### config.mk
export PLATFORM = ihp-sg13g2
export DESIGN_NAME = mesi_bus_ctrl
export DESIGN_NICKNAME = d
export VERILOG_FILES = /design/src/rtl/mesi_pkg.sv /design/src/rtl/rr_arbiter_2.sv /design/src/rtl/mesi_bus_ctrl.sv
export SDC_FILE = /design/constraint.sdc
export NUM_CORES = 1
export LEC_CHECK = 0
export ABC_AREA = 1
export BUFFER_PORTS_ARGS = -buffer_cell sg13g2_buf_2
export CAP_MARGIN = 20
export CORE_MARGIN = 24
export CORE_UTILIZATION = 40
export CTS_CLUSTER_DIAMETER = 30
export DETAILED_ROUTE_END_ITERATION = 8
export PLACE_DENSITY = 0.66
export SETUP_SLACK_MARGIN = 0.3
export SLEW_MARGIN = 5
export SYNTH_ARGS = -nofsm -noshare
export SYNTH_HDL_FRONTEND = slang
export SYNTH_SLANG_ARGS = --single-unit
### constraint.sdc
create_clock -name clock -period 1.16 [get_ports clock]
set_input_delay 0.29 -clock clock [delete_from_list [all_inputs] [get_ports clock]]
set_output_delay 0.29 -clock clock [all_outputs]
set_load 0.02 [all_outputs]
### src/rtl/mesi_pkg.sv
// Shared encodings for the MESI caches, the snooping bus controller and the status displays.
package mesi_pkg;

  // Per-cache MESI line state
  typedef enum logic [1:0] {
    MESI_I = 2'b00,
    MESI_S = 2'b01,
    MESI_E = 2'b10,
    MESI_M = 2'b11
  } mesi_state_e;

  // Bus messages broadcast to the non-owning cache
  typedef enum logic [1:0] {
    BUS_NONE = 2'b00,
    BUS_RD   = 2'b01,
    BUS_RDX  = 2'b10,
    BUS_UPGR = 2'b11
  } bus_msg_e;

  // Commands issued to memory
  typedef enum logic [1:0] {
    MEM_NONE = 2'b00,
    MEM_READ = 2'b01,
    MEM_WB   = 2'b10
  } mem_cmd_e;

  // Cache-side memory request code for an eviction writeback; 01/11 mean nothing
  localparam logic [1:0] MEM_REQ_WB = 2'b10;

  // Bus controller sequencing states
  typedef enum logic [2:0] {
    ST_IDLE  = 3'd0,
    ST_SNOOP = 3'd1,
    ST_FLUSH = 3'd2,
    ST_MEM   = 3'd3,
    ST_DONE  = 3'd4
  } bus_state_e;

  // BusRd and BusRdX need the line fetched from memory; BusUpgr only invalidates
  function automatic logic needs_mem_read(input logic [1:0] msg);
    return (msg == BUS_RD) || (msg == BUS_RDX);
  endfunction

endpackage

### src/rtl/rr_arbiter_2.sv
// Two-requester round-robin arbiter. The priority flop moves to the
// requester that did not own the bus whenever a transaction completes.
module rr_arbiter_2 (
  input  logic       clock,
  input  logic       reset,
  input  logic [1:0] req,
  input  logic       advance,
  input  logic       owner,
  output logic       winner,
  output logic       any_req
);

  logic prio_q;
  logic prio_d;

  // Winner selection and next priority (0 = cache 0 favoured)
  always_comb begin
    any_req = |req;
    winner  = (req == 2'b11) ? prio_q : req[1];
    prio_d  = advance ? ~owner : prio_q;
  end

  // Priority register, back to cache 0 on reset
  always_ff @(posedge clock or negedge reset) begin
    if (!reset) prio_q <= 1'b0;
    else        prio_q <= prio_d;
  end

endmodule

### src/rtl/mesi_bus_ctrl.sv
// Snooping bus controller: serializes bus and writeback requests from two
// MESI caches, forwards the owner's bus message to the other cache and
// sequences memory flush/read commands. All outputs are registered and are
// decoded from the next state so they line up with the state they describe.
//
// Handshake: a cache requests by holding req_bus != 00 or req_mem == 10 and
// keeps both stable until it sees done; the controller latches the message
// when it grants and ignores later changes. mem_cmd is held until mem_ready
// is sampled high on a rising edge, which retires the command.
module mesi_bus_ctrl
  import mesi_pkg::*;
#(
  parameter int CNT_W = 8
) (
  input  logic             clock,
  input  logic             reset,
  input  logic [1:0]       req0_bus,
  input  logic [1:0]       req0_mem,
  input  logic [1:0]       req1_bus,
  input  logic [1:0]       req1_mem,
  input  logic [1:0]       state0,
  input  logic [1:0]       state1,
  input  logic             mem_ready,
  output logic [1:0]       grant,
  output logic [1:0]       snoop_msg0,
  output logic [1:0]       snoop_msg1,
  output logic             shared,
  output logic [1:0]       mem_cmd,
  output logic             done,
  output logic [CNT_W-1:0] txn_count,
  output bus_state_e       dbg_state
);

  bus_state_e       state_q, state_d;
  logic             owner_q, owner_d;
  logic [1:0]       msg_q, msg_d;
  logic             shared_q, shared_d;
  logic [1:0]       grant_q, grant_d;
  logic [1:0]       snoop0_q, snoop0_d;
  logic [1:0]       snoop1_q, snoop1_d;
  logic [1:0]       mem_cmd_q, mem_cmd_d;
  logic             done_q, done_d;
  logic [CNT_W-1:0] txn_count_q, txn_count_d;

  logic [1:0] req_vec;
  logic       winner;
  logic       any_req;
  logic [1:0] win_msg;
  logic [1:0] other_state;

  // A cache requests with a bus message or a writeback; other mem codes are ignored
  always_comb begin
    req_vec[0]  = (req0_bus != BUS_NONE) || (req0_mem == MEM_REQ_WB);
    req_vec[1]  = (req1_bus != BUS_NONE) || (req1_mem == MEM_REQ_WB);
    win_msg     = winner ? req1_bus : req0_bus;
    other_state = owner_q ? state0 : state1;
  end

  rr_arbiter_2 u_arb (
    .clock   (clock),
    .reset   (reset),
    .req     (req_vec),
    .advance (done_q),
    .owner   (owner_q),
    .winner  (winner),
    .any_req (any_req)
  );

  // Next-state, latched transaction fields and registered-output decode
  always_comb begin
    state_d     = state_q;
    owner_d     = owner_q;
    msg_d       = msg_q;
    shared_d    = shared_q;
    txn_count_d = txn_count_q;

    case (state_q)
      ST_IDLE: begin
        if (any_req) begin
          owner_d = winner;
          msg_d   = win_msg;
          // A bus message wins over a writeback from the same cache
          state_d = (win_msg != BUS_NONE) ? ST_SNOOP : ST_FLUSH;
        end
      end
      ST_SNOOP: begin
        shared_d = (msg_q == BUS_RD) && (other_state != MESI_I);
        if (other_state == MESI_M)    state_d = ST_FLUSH;
        else if (needs_mem_read(msg_q)) state_d = ST_MEM;
        else                          state_d = ST_DONE;
      end
      ST_FLUSH: begin
        // Writeback-only transactions carry msg 00 and finish after the flush
        if (mem_ready) state_d = needs_mem_read(msg_q) ? ST_MEM : ST_DONE;
      end
      ST_MEM: begin
        if (mem_ready) state_d = ST_DONE;
      end
      ST_DONE: begin
        state_d  = ST_IDLE;
        shared_d = 1'b0;
      end
      default: state_d = ST_IDLE;
    endcase

    // Count on entry to DONE so the new value appears with the done pulse
    if ((state_d == ST_DONE) && (state_q != ST_DONE))
      txn_count_d = txn_count_q + CNT_W'(1);

    grant_d   = (state_d == ST_IDLE) ? 2'b00 : (owner_d ? 2'b10 : 2'b01);
    snoop0_d  = ((state_d == ST_SNOOP) &&  owner_d) ? msg_d : 2'b00;
    snoop1_d  = ((state_d == ST_SNOOP) && !owner_d) ? msg_d : 2'b00;
    mem_cmd_d = (state_d == ST_FLUSH) ? MEM_WB :
                (state_d == ST_MEM)   ? MEM_READ : MEM_NONE;
    done_d    = (state_d == ST_DONE);
  end

  // State and output registers; reset clears everything immediately
  always_ff @(posedge clock or negedge reset) begin
    if (!reset) begin
      state_q     <= ST_IDLE;
      owner_q     <= 1'b0;
      msg_q       <= 2'b00;
      shared_q    <= 1'b0;
      grant_q     <= 2'b00;
      snoop0_q    <= 2'b00;
      snoop1_q    <= 2'b00;
      mem_cmd_q   <= 2'b00;
      done_q      <= 1'b0;
      txn_count_q <= '0;
    end else begin
      state_q     <= state_d;
      owner_q     <= owner_d;
      msg_q       <= msg_d;
      shared_q    <= shared_d;
      grant_q     <= grant_d;
      snoop0_q    <= snoop0_d;
      snoop1_q    <= snoop1_d;
      mem_cmd_q   <= mem_cmd_d;
      done_q      <= done_d;
      txn_count_q <= txn_count_d;
    end
  end

  assign grant      = grant_q;
  assign snoop_msg0 = snoop0_q;
  assign snoop_msg1 = snoop1_q;
  assign shared     = shared_q;
  assign mem_cmd    = mem_cmd_q;
  assign done       = done_q;
  assign txn_count  = txn_count_q;
  assign dbg_state  = state_q;

endmodule

==> out/qor.txt, run 1 <==
XOR/XNOR share of the synthesized area = 0.05484
Gp weighted congestion = 0.5001
Worst hold margin = 294.3 ps
Worst reg2reg path startpoint = owner_q
Max Slew Vio Count = 0
Clock Power Share = 0.082
DIE HEIGHT = 120.8 microns
Area leader, netlist = dfrbpq_1
Fraction of layout cells with a size suffix above 1 = 0.4375
Cells after Synth = 131
CTS Buf Count = 5
# H-tree levels = 2
Crit. End Element = flop
Fmax = 809.3 MHz
CTS tree = done
Sw frac = 0.3151
Crit path DAT = 1300 ps
Via count = 1286
Post-Place Cells = 192
Total GRT Usage = 0.04972
Cell Area, Placed = 0.002703 sq mm
Post-CTS Hold Fix Bufs = 0
Final HPWL DP = 3589 microns
Status = finished with violations
DRT iter0 DRCs = 149
Overall Power = 4.382 mW
ANT nets after route = 0
Failing checks = setup timing
Critical path class = flop to flop
Maximum root-to-sink buffer count = 2
Syn-to-layout area delta = 68.81%
Logic pwr share = 0.516
Post-Syn Nets = 146
First-pass GRT wire length = 7876 microns
Ports = 36
Fin. Hold Viols = 0
Clk Latency, worst-skew pair = 190 ps
Setup WS pre-CTS = -143.3 ps
Worst Hold Class = input pin to asynchronous set/reset pin
Simple logic cell fraction of the synthesized area = 0.2305
# fillers = 221
Top cell type's share of synthesized area = 0.5553
Drt wl/cell = 23.22 microns
RSZ-0062 raised after global routing = yes
Yosys reg bits = 24
# DRC = 0
Final Setup Violations = 6
Largest net degree at the start of global routing = 9
First-pass DRT Iterations = 4
Vias per cell = 5.358
Critical Path RT = 1230 ps
Mapped Area = 0.002117 sq mm
Seq pwr share = 0.402
Library cells used by synthesis = 19
Mux share of post-synthesis cell area = 0
Synth Area per Inst = 16.16 sq um
Input/output buffers = 35
Final setup margin = -75.62 ps
Final Cycle Share = 1.065
Leakage = 120.7 nW
Tap cells = 0
Internal = 3.001 mW
Final critical-path required period = 1236 ps
Final wirelength = 5572 microns
CP startpoint kind = flop
Register area share after synthesis = 0.5553
Worst slew pin tran = 247.3 ps
Finished Layout Cells = 240
Initial Util = 0.4294
Clock Sinks = 24
Initial antenna violation count = 0
P_sw = 1.381 mW
Combinational family with the most area after synthesis = simple AND/OR/NAND/NOR gates
Core Box Area = 0.004932 sq mm
Nets@finish = 255
Chip width = 120.8 microns
Max Cap Viol = 0
Clk slew on worst S/H paths = 50 ps
Setup Skew = 5.942 ps
Post-route cell area = 0.003574 sq mm
Die Footprint = 0.01458 sq mm
YS warnings = 1
Max-fanout violation count = 0
Number of inserted diodes = 0
Maximum vdd drop = 11.62 mV
Site Rows = 18
Vias in the first global route = 1170
Clock Tree Root = buf_4
Post-synthesis compound-gate area fraction = 0.09938
Global route total overflow = 0
Crit path from = owner_q
Critical path fanouts, max = 5
Rel. slew slack = 0.9014
Top post-synthesis cells by area = dfrbpq_1, o21ai_1, nand2_1, inv_1, xnor2_1
Power density over cell area = 1226 mW/mm^2
## timing repair
item	CTS	global route
setup buffers	29	12
gates resized for setup	39	21
setup endpoints to repair	26	31
pin swaps	26	16
## worst max-delay path, cell delays in order (launching register included)
cell,delay (ps)
dfrbpq_2,210
o21ai_1,140
buf_1,100
buf_1,70
buf_1,70
buf_1,70
buf_1,70
buf_1,70
buf_1,60
buf_1,70
buf_2,80
nor2_2,30
o21ai_1,80
## registers in the layout, indices dropped and copies added, names as in the netlist
signal,cells
dbg_state,3
grant,2
msg_q,2
snoop_msg1,2
mem_cmd,2
shared,1
snoop_msg0,2
owner_q,1
txn_count,8
u_arb.prio_q,1
## layout make-up
type	count	area [sq um]	area share
Clock buffer	7	87.09	0.02437
Inverter	21	157.9	0.04416
Multi-Input combinational cell	85	901.8	0.2523
Sequential cell	24	1196	0.3345
Timing Repair Buffer	103	1232	0.3447
## path summary, 6_finish.rpt
kind	endpoint	slack (ps)	cells past startpoint
max in group asynchronous	mem_cmd[0]	550	2
max	shared	-80	12
max reg2reg	shared	-80	12
min reg2reg	txn_count[5]	300	2
min	txn_count[1]	290	1
min in group clock	txn_count[5]	300	2
## Yosys cell counts
cell	n
a21oi_1	8
a22oi_1	1
buf_1	1
dfrbpq_1	24
inv_1	18
inv_2	3
nand2_1	17
nand2_2	3
nand2b_2	1
nand3_1	9
nand3b_1	2
nand4_1	2
nor2_1	8
nor2b_1	7
nor3_1	2
nor3_2	3
o21ai_1	14
xnor2_1	6
xor2_1	2
## layer usage
metal | wire, microns | up-vias | global-route usage
Metal1 | - | 659 | -
Metal2 | 3348 | 580 | 0.1437
Metal4 | 186 | 0 | 0.001959
Metal3 | 2037 | 47 | 0.06347
Metal5 | 0 | - | 0
## stage by stage
step,TNS (ps),utilization
finish,-241.2,0.7248
global route,-1357,0.7248
CTS,0,0.6670
detailed placement,-1200,0.5482
global placement,-589.5,0.5482
floorplan,0,-
## kinds of logic (layout without fill, tap and decap cells)
| family | count (synthesis) | in the layout |
|---|---|---|
| compound gates | 23 | 23 |
| xor+xnor | 8 | 8 |
| buf+inv | 22 | 131 |
| flops | 24 | 24 |
| simple gates | 54 | 54 |
## cells in the final DEF, fill, tap and decap left out, types with 5 or more instances in the layout
master	netlist	final
dfrbpq_1	24	13
o21ai_1	14	14
buf_8	0	12
inv_2	3	7
buf_4	0	5
buf_1	1	54
xnor2_1	6	6
nor2b_1	7	7
inv_1	18	11
nand2_2	3	12
buf_16	0	6
dfrbpq_2	0	11
nor2_2	0	7
nand3_1	9	9
buf_2	0	33
nand2_1	17	8
## power by group through the flow
stage / Clock (mW) / Combinational, mW / Sequential, mW
2_1_floorplan: 0 / 0.693 / 1.88
3_3_place_gp: 0 / 1.35 / 1.77
3_5_place_dp: 0 / 1.40 / 1.77
4_1_cts: 0.365 / 1.83 / 1.76
5_1_grt: 0.389 / 2.45 / 1.79
6_report: 0.360 / 2.26 / 1.76
Note: power is estimated with default switching activity, not from simulation.
==> inputs of run 2 (changes only) <==
--- a/config.mk
+++ b/config.mk
@@ -5,7 +5,6 @@
 export SDC_FILE = /design/constraint.sdc
 export NUM_CORES = 1
 export LEC_CHECK = 0
-export ABC_AREA = 1
 export BUFFER_PORTS_ARGS = -buffer_cell sg13g2_buf_2
 export CAP_MARGIN = 20
 export CORE_MARGIN = 24
==> run 2 against run 1 <==
  * Wire length is 13% lower
  * Largest power group is now sequential cells
  * First-iteration DRC count is 20% lower
  * Critical path type unchanged
  * Critical endpoint is now grant[1]
  * Die area is 1.1% higher
  * The run now ends clean
==> out/qor.txt, run 2 <==
Status = complete, no violations
Largest net degree at the start of global routing = 9
CTS Buf Count = 5
Library cells used by synthesis = 27
Clk slew on worst S/H paths = 40 ps
Maximum vdd drop = 21.26 mV
DIE HEIGHT = 121.4 microns
Maximum root-to-sink buffer count = 2
Multi-input logic area = 912.6 sq um
Final Util = 0.6276
Vias in the first global route = 1116
Max reg flops = 8
Register area share after synthesis = 0.5455
Die Footprint = 0.01474 sq mm
Power density over cell area = 1184 mW/mm^2
Final HPWL DP = 3796 microns
DRT iter0 DRCs = 119
Input/output buffers = 35
Vias per cell = 5.286
Yosys reg bits = 24
Ports = 36
Worst hold margin = 281.9 ps
Number of inserted diodes = 0
Max-fanout violation count = 0
Top FF cell, synth = dfrbpq_1
Critical path fanouts, max = 4
RSZ-0062 raised after global routing = yes
Max Slew Vio Count = 0
Via count = 1110
CP startpoint kind = flop
Initial antenna violation count = 0
Final wirelength = 4821 microns
Syn-to-layout area delta = 44.53%
Mapped Area = 0.002156 sq mm
Post-CTS Hold Fix Bufs = 0
Post-Syn Nets = 139
Cells after Synth = 124
Tap cells = 0
ANT nets after route = 0
Fraction of layout cells with a size suffix above 1 = 0.3476
Initial Util = 0.4342
First-pass GRT wire length = 7192 microns
Critical path class = flop to flop
Site Rows = 18
Fin. Hold Viols = 0
Synth Area per Inst = 17.38 sq um
Chip width = 121.4 microns
Max Cap Viol = 0
CTS tree = done
# DRC = 0
# H-tree levels = 2
YS warnings = 1
Worst slew pin tran = 231.3 ps
First-pass DRT Iterations = 4
Flip-flop and latch area = 0.001192 sq mm
Reg2Reg Setup Slack = 60 ps
Most frequent cells in the layout = buf_1, buf_2, dfrbpq_1, nor2_1
Gp weighted congestion = 0.5310
Clk Latency, worst-skew pair = 190 ps
Top post-synthesis cells by area = dfrbpq_1, xnor2_1, nor2_1, o21ai_1, nand3_1
Clock Tree Root = buf_4
Setup Skew = 2.904 ps
Drt wl/cell = 22.96 microns
Total GRT Usage = 0.04548
Global route total overflow = 0
Final critical-path required period = 1101 ps
Crit path DAT = 1180 ps
Crit. End Element = flop
Fmax = 908.0 MHz
Most frequent cell after synthesis = dfrbpq_1
# fillers = 260
Nets@finish = 224
Synth cell count leaders = dfrbpq_1, nor2_1, o21ai_1
Core Box Area = 0.004964 sq mm
Final Setup Violations = 0
Clock Sinks = 24
Rel. slew slack = 0.9078
Area leader, netlist = dfrbpq_1
Leakage = 138.3 nW
Critical Path RT = 1240 ps
Final Cycle Share = 0.9494
Worst Hold Class = flop to flop
Top cell type's share of synthesized area = 0.5455
-- run 2: repair_timing --
| action | 4_1_cts | 5_1_grt |
|---|---|---|
| gates resized for setup | 16 | 23 |
| setup buffers | 7 | 6 |
| gates cloned | 0 | 0 |
| setup endpoints to repair | 27 | 29 |
| pin swaps | 10 | 17 |
-- run 2: final cells by class --
type                            instances  area share
Inverter                                7     0.01223
Sequential cell                        24      0.3826
Timing Repair Buffer                   83      0.2819
Clock buffer                            8     0.03029
Multi-Input combinational cell         88      0.2930
-- run 2: cell families after synthesis --
group,Yosys count,synth area share
xor gates and xnor gates,9,0.06061
AOI/OAI and AO/OA,20,0.09424
buffers and inverters,12,0.05135
DFF,24,0.5455
and+or+nand+nor,59,0.2483
-- run 2: power by group --
group / internal (mW) / switching [mW]
Combinational: 0.812 / 0.773
Clock: 0.188 / 0.172
Sequential: 1.59 / 0.153
Total: 2.59 / 1.10
-- run 2: per-stage QoR --
step / power [mW] / area, sq um / setup TNS (ps) / instances / setup WS (ps)
global placement: 2.932 / 2667 / -181.3 / 189 / -57.34
detailed placement: 2.967 / 2667 / -458.9 / 189 / -87.15
floorplan: 2.513 / 2175 / 0 / 124 / 12.99
finish: 3.690 / 3115 / 0 / 210 / 58.70
global route: 3.925 / 3115 / -76.85 / 210 / -33.73
CTS: 3.511 / 2907 / 0 / 204 / 65.42
-- run 2: routing by layer --
| layer | track usage | wire, microns |
|---|---|---|
| Metal2 | 0.1150 | 2627 |
| Metal3 | 0.07194 | 2052 |
| Metal4 | 0 | 142 |
| Metal5 | 0 | 0 |
-- run 2: path summary, 6_finish.rpt --
kind,cells past startpoint,from,endpoint
max,7,msg_q[0],grant[1]
min,1,txn_count[7],txn_count[7]
max reg2reg,7,msg_q[0],grant[1]
min reg2reg,1,txn_count[7],txn_count[7]
max in group asynchronous,2,reset,txn_count[6]
min in group asynchronous,1,reset,owner_q
-- run 2: worst max-delay path, cell delays in order, from the launching register on --
cell	delay (ps)
dfrbpq_2	190
xnor2_1	130
buf_2	130
nand3b_1	70
and2_1	110
nand4_1	140
nor4_2	150
nor2_1	60
==> inputs of run 3 (changes only) <==
--- a/config.mk
+++ b/config.mk
@@ -5,6 +5,7 @@
 export SDC_FILE = /design/constraint.sdc
 export NUM_CORES = 1
 export LEC_CHECK = 0
+export ABC_CLOCK_PERIOD_IN_PS = 1160
 export BUFFER_PORTS_ARGS = -buffer_cell sg13g2_buf_2
 export CAP_MARGIN = 20
 export CORE_MARGIN = 24
@@ -16,4 +17,5 @@
 export SLEW_MARGIN = 5
 export SYNTH_ARGS = -nofsm -noshare
 export SYNTH_HDL_FRONTEND = slang
+export SYNTH_HIERARCHICAL = 1
 export SYNTH_SLANG_ARGS = --single-unit
==> run 3 against run 2 <==
  * The flow now finishes with violations (setup timing)
  * Via count up 0.36%
  * Clock power down 3%
  * Critical path depth grew 2
  * Sequential share of layout area fell by 2.3 points
  * Die area is 2.8% lower
  * Power rose by 3.2%
  * Register-to-register slack got worse by 99 ps
  * Critical endpoint unchanged
==> out/qor.txt, run 3 <==
RSZ-0062 raised after global routing = yes
Clock Power Share = 0.092
Leakage = 130.1 nW
Site Rows = 18
Clock Tree Root = buf_4
Vias per cell = 5.356
P_sw = 1.092 mW
Cell Chain, Critical Path = buf_16, nor2_2, o21ai_1, nand2b_1, and2_1, mux2_1, a221oi_1, nand4_1, and2_1
Number of inserted diodes = 0
Critical Path RT = 1240 ps
Metal4 routed WL = 261 microns
Status = finished with violations
Die Footprint = 0.01433 sq mm
Top FF cell, synth = dfrbpq_1
Critical path depth = 9
Clk Latency, worst-skew pair = 190 ps
# DRC = 0
Clk slew on worst S/H paths = 40 ps
Top cell type's share of synthesized area = 0.5715
Simple logic cell fraction of the synthesized area = 0.2284
Synth cell count leaders = dfrbpq_1, and2_1, nor2_1, xnor2_1
Final setup margin = -133.0 ps
CP dominant cell by count = and2_1
Max Slew Vio Count = 0
Post-route Metal2 wirelength = 2870 microns
Logic pwr share = 0.460
Yosys reg bits = 24
RR Endpoint = grant[1]
Initial Util = 0.4228
Internal = 2.717 mW
Setup WS pre-CTS = -255.3 ps
Crit path DAT = 1370 ps
Post-CTS Hold Fix Bufs = 0
Most frequent cells in the layout = buf_1, buf_2, dfrbpq_1, buf_8
Mux share of post-synthesis cell area = 0.03528
Ports = 36
Combinational family with the most area after synthesis = simple AND/OR/NAND/NOR gates
Library cells used by synthesis = 24
Fin. Hold Viols = 0
ANT nets after route = 0
CP startpoint kind = input pin
Worst slew pin tran = 223.5 ps
Post-synthesis compound-gate area fraction = 0.06961
Synth Area per Inst = 18.21 sq um
Crit. End Element = flop
Chip width = 119.7 microns
CTS tree = done
Top post-synthesis cells by area = dfrbpq_1, xnor2_1, and2_1, mux2_1, nor2_1
Mapped Area = 0.002058 sq mm
Slowest stage cell on the critical path = a221oi_1
Gp weighted congestion = 0.5063
Reg2Reg Setup Slack = -40 ps
Vias in the first global route = 1096
Max-fanout violation count = 0
R2r worst-path depth = 6
Sw frac = 0.2867
Most common cell after layout, fill and taps aside = buf_1
# H-tree levels = 2
Most frequent cell after synthesis = dfrbpq_1
# fillers = 228
Failing checks = setup timing
Setup Skew = 5.646 ps
Post-Syn Nets = 128
Max Cap Viol = 0
Final HPWL DP = 3457 microns
Clock Sinks = 24
Via count = 1114
Drt wl/cell = 23.94 microns
Initial antenna violation count = 0
Fraction of layout cells with a size suffix above 1 = 0.3654
YS warnings = 4
Final critical-path required period = 1293 ps
Register area share after synthesis = 0.5715
Post-route cell area = 0.003302 sq mm
Power density over cell area = 1153 mW/mm^2
XOR/XNOR share of the synthesized area = 0.06350
Critical path class = input pin to flop
Critical path fanouts, max = 2
Final wirelength = 4980 microns
Final Cycle Share = 1.115
Largest net degree at the start of global routing = 9
Total GRT Usage = 0.04962
CP bufs+invs = 1
Cell family with most CP delay = simple AND/OR/NAND/NOR gates
Cell Area, Placed = 0.002586 sq mm
Syn-to-layout area delta = 60.49%
Final Setup Violations = 9
Maximum vdd drop = 7.545 mV
Post-Place Cells = 171
Final Util = 0.6786
Post-Route Setup TNS = -551.7 ps
Max stage delay on crit path = 210 ps
Seq pwr share = 0.448
Crit path from = req0_bus[1]
CTS Buf Count = 5
Maximum root-to-sink buffer count = 2
Cells after Synth = 113
DIE HEIGHT = 119.7 microns
Finished Layout Cells = 208
Worst Hold Class = flop to flop
CP endpoint = grant[1]
First-pass DRT Iterations = 4
Rel. slew slack = 0.9109
First-pass GRT wire length = 7444 microns
DRT iter0 DRCs = 47
Core Box Area = 0.004866 sq mm
Max reg flops = 8
Input/output buffers = 35
Nets@finish = 223
Metal3 routed WL = 1848 microns
Area leader, netlist = dfrbpq_1
Worst reg2reg path startpoint = u_arb/prio_q
Global route total overflow = 0
Tap cells = 0
Fmax = 773.4 MHz
-- run 3: changes by cell type in the layout (fill, tap and decap cells not counted), sizes merged, moves of 2 or more --
cell    change
buf         +6
mux2        +4
nand2b      -4
nor2        -4
a21oi       -3
and2        +3
and3        +3
o21ai       -3
nand3b      -2
nor2b       +2
nor3        -2
xnor2       +2
xor2        -2
-- run 3: how the worst min path moves through the flow --
stage	slack [ps]	end	from	cells after the start
after CTS	300	shared	reset	1
final	290	txn_count[7]	txn_count[7]	1
after floorplan	280	msg_q[1]	msg_q[1]	2
after detailed placement	290	txn_count[4]	txn_count[4]	1
after global routing	310	u_arb/prio_q	reset	1
after global placement	270	txn_count[7]	txn_count[7]	1
-- run 3: area by class of cell --
class,instances,area (sq um),area share
inverters,8,74.39,0.02253
clock buffers,7,87.09,0.02637
multi-input cells,79,867.3,0.2626
repair buffers,90,1085,0.3286
flip-flops and latches,24,1188,0.3599
-- run 3: repair_timing --
item                       CTS  global route
pin swaps                   11            14
setup buffers               17            13
setup endpoints to repair   27            29
gates resized for setup     28            16
-- run 3: metrics by stage --
stage,power [mW],hold WS [ps]
3_5_place_dp,2.866,287.2
5_1_grt,4.026,310.8
3_3_place_gp,2.833,273.1
6_report,3.809,287.1
4_1_cts,3.604,300.8
2_1_floorplan,2.415,279.8
-- run 3: power groups by stage --
stage	sequential [mW]	combinational (mW)	clock [mW]
after global routing	1.74	1.90	0.393
final	1.71	1.75	0.349
after detailed placement	1.71	1.15	0
after CTS	1.71	1.53	0.359
after global placement	1.70	1.14	0
after floorplan	1.82	0.598	0
-- run 3: cell families after synthesis --
| kind of cell | after synthesis |
|---|---|
| buffers and inverters | 10 |
| multiplexers | 4 |
| AND/OR/NAND/NOR | 52 |
| flip-flops | 24 |
| XOR/XNOR | 9 |
| AO/OA/AOI/OAI | 14 |
-- run 3: worst reg2reg max path, delay by kind of cell, from the launching register on --
kind	cells	stage delay (ps)
muxes	1	190
AOI/OAI and AO/OA	1	220
DFF	1	190
and+or+nand+nor	4	480
-- run 3: layer usage --
| layer | part of all wire | vias to the layer above | GRT usage |
|---|---|---|---|
| Metal1 | - | 598 | - |
| Metal2 | 0.58 | 480 | 0.1357 |
| Metal3 | 0.37 | 36 | 0.06814 |
| Metal4 | 0.052 | 0 | 0.003318 |
| Metal5 | 0 | - | 0 |
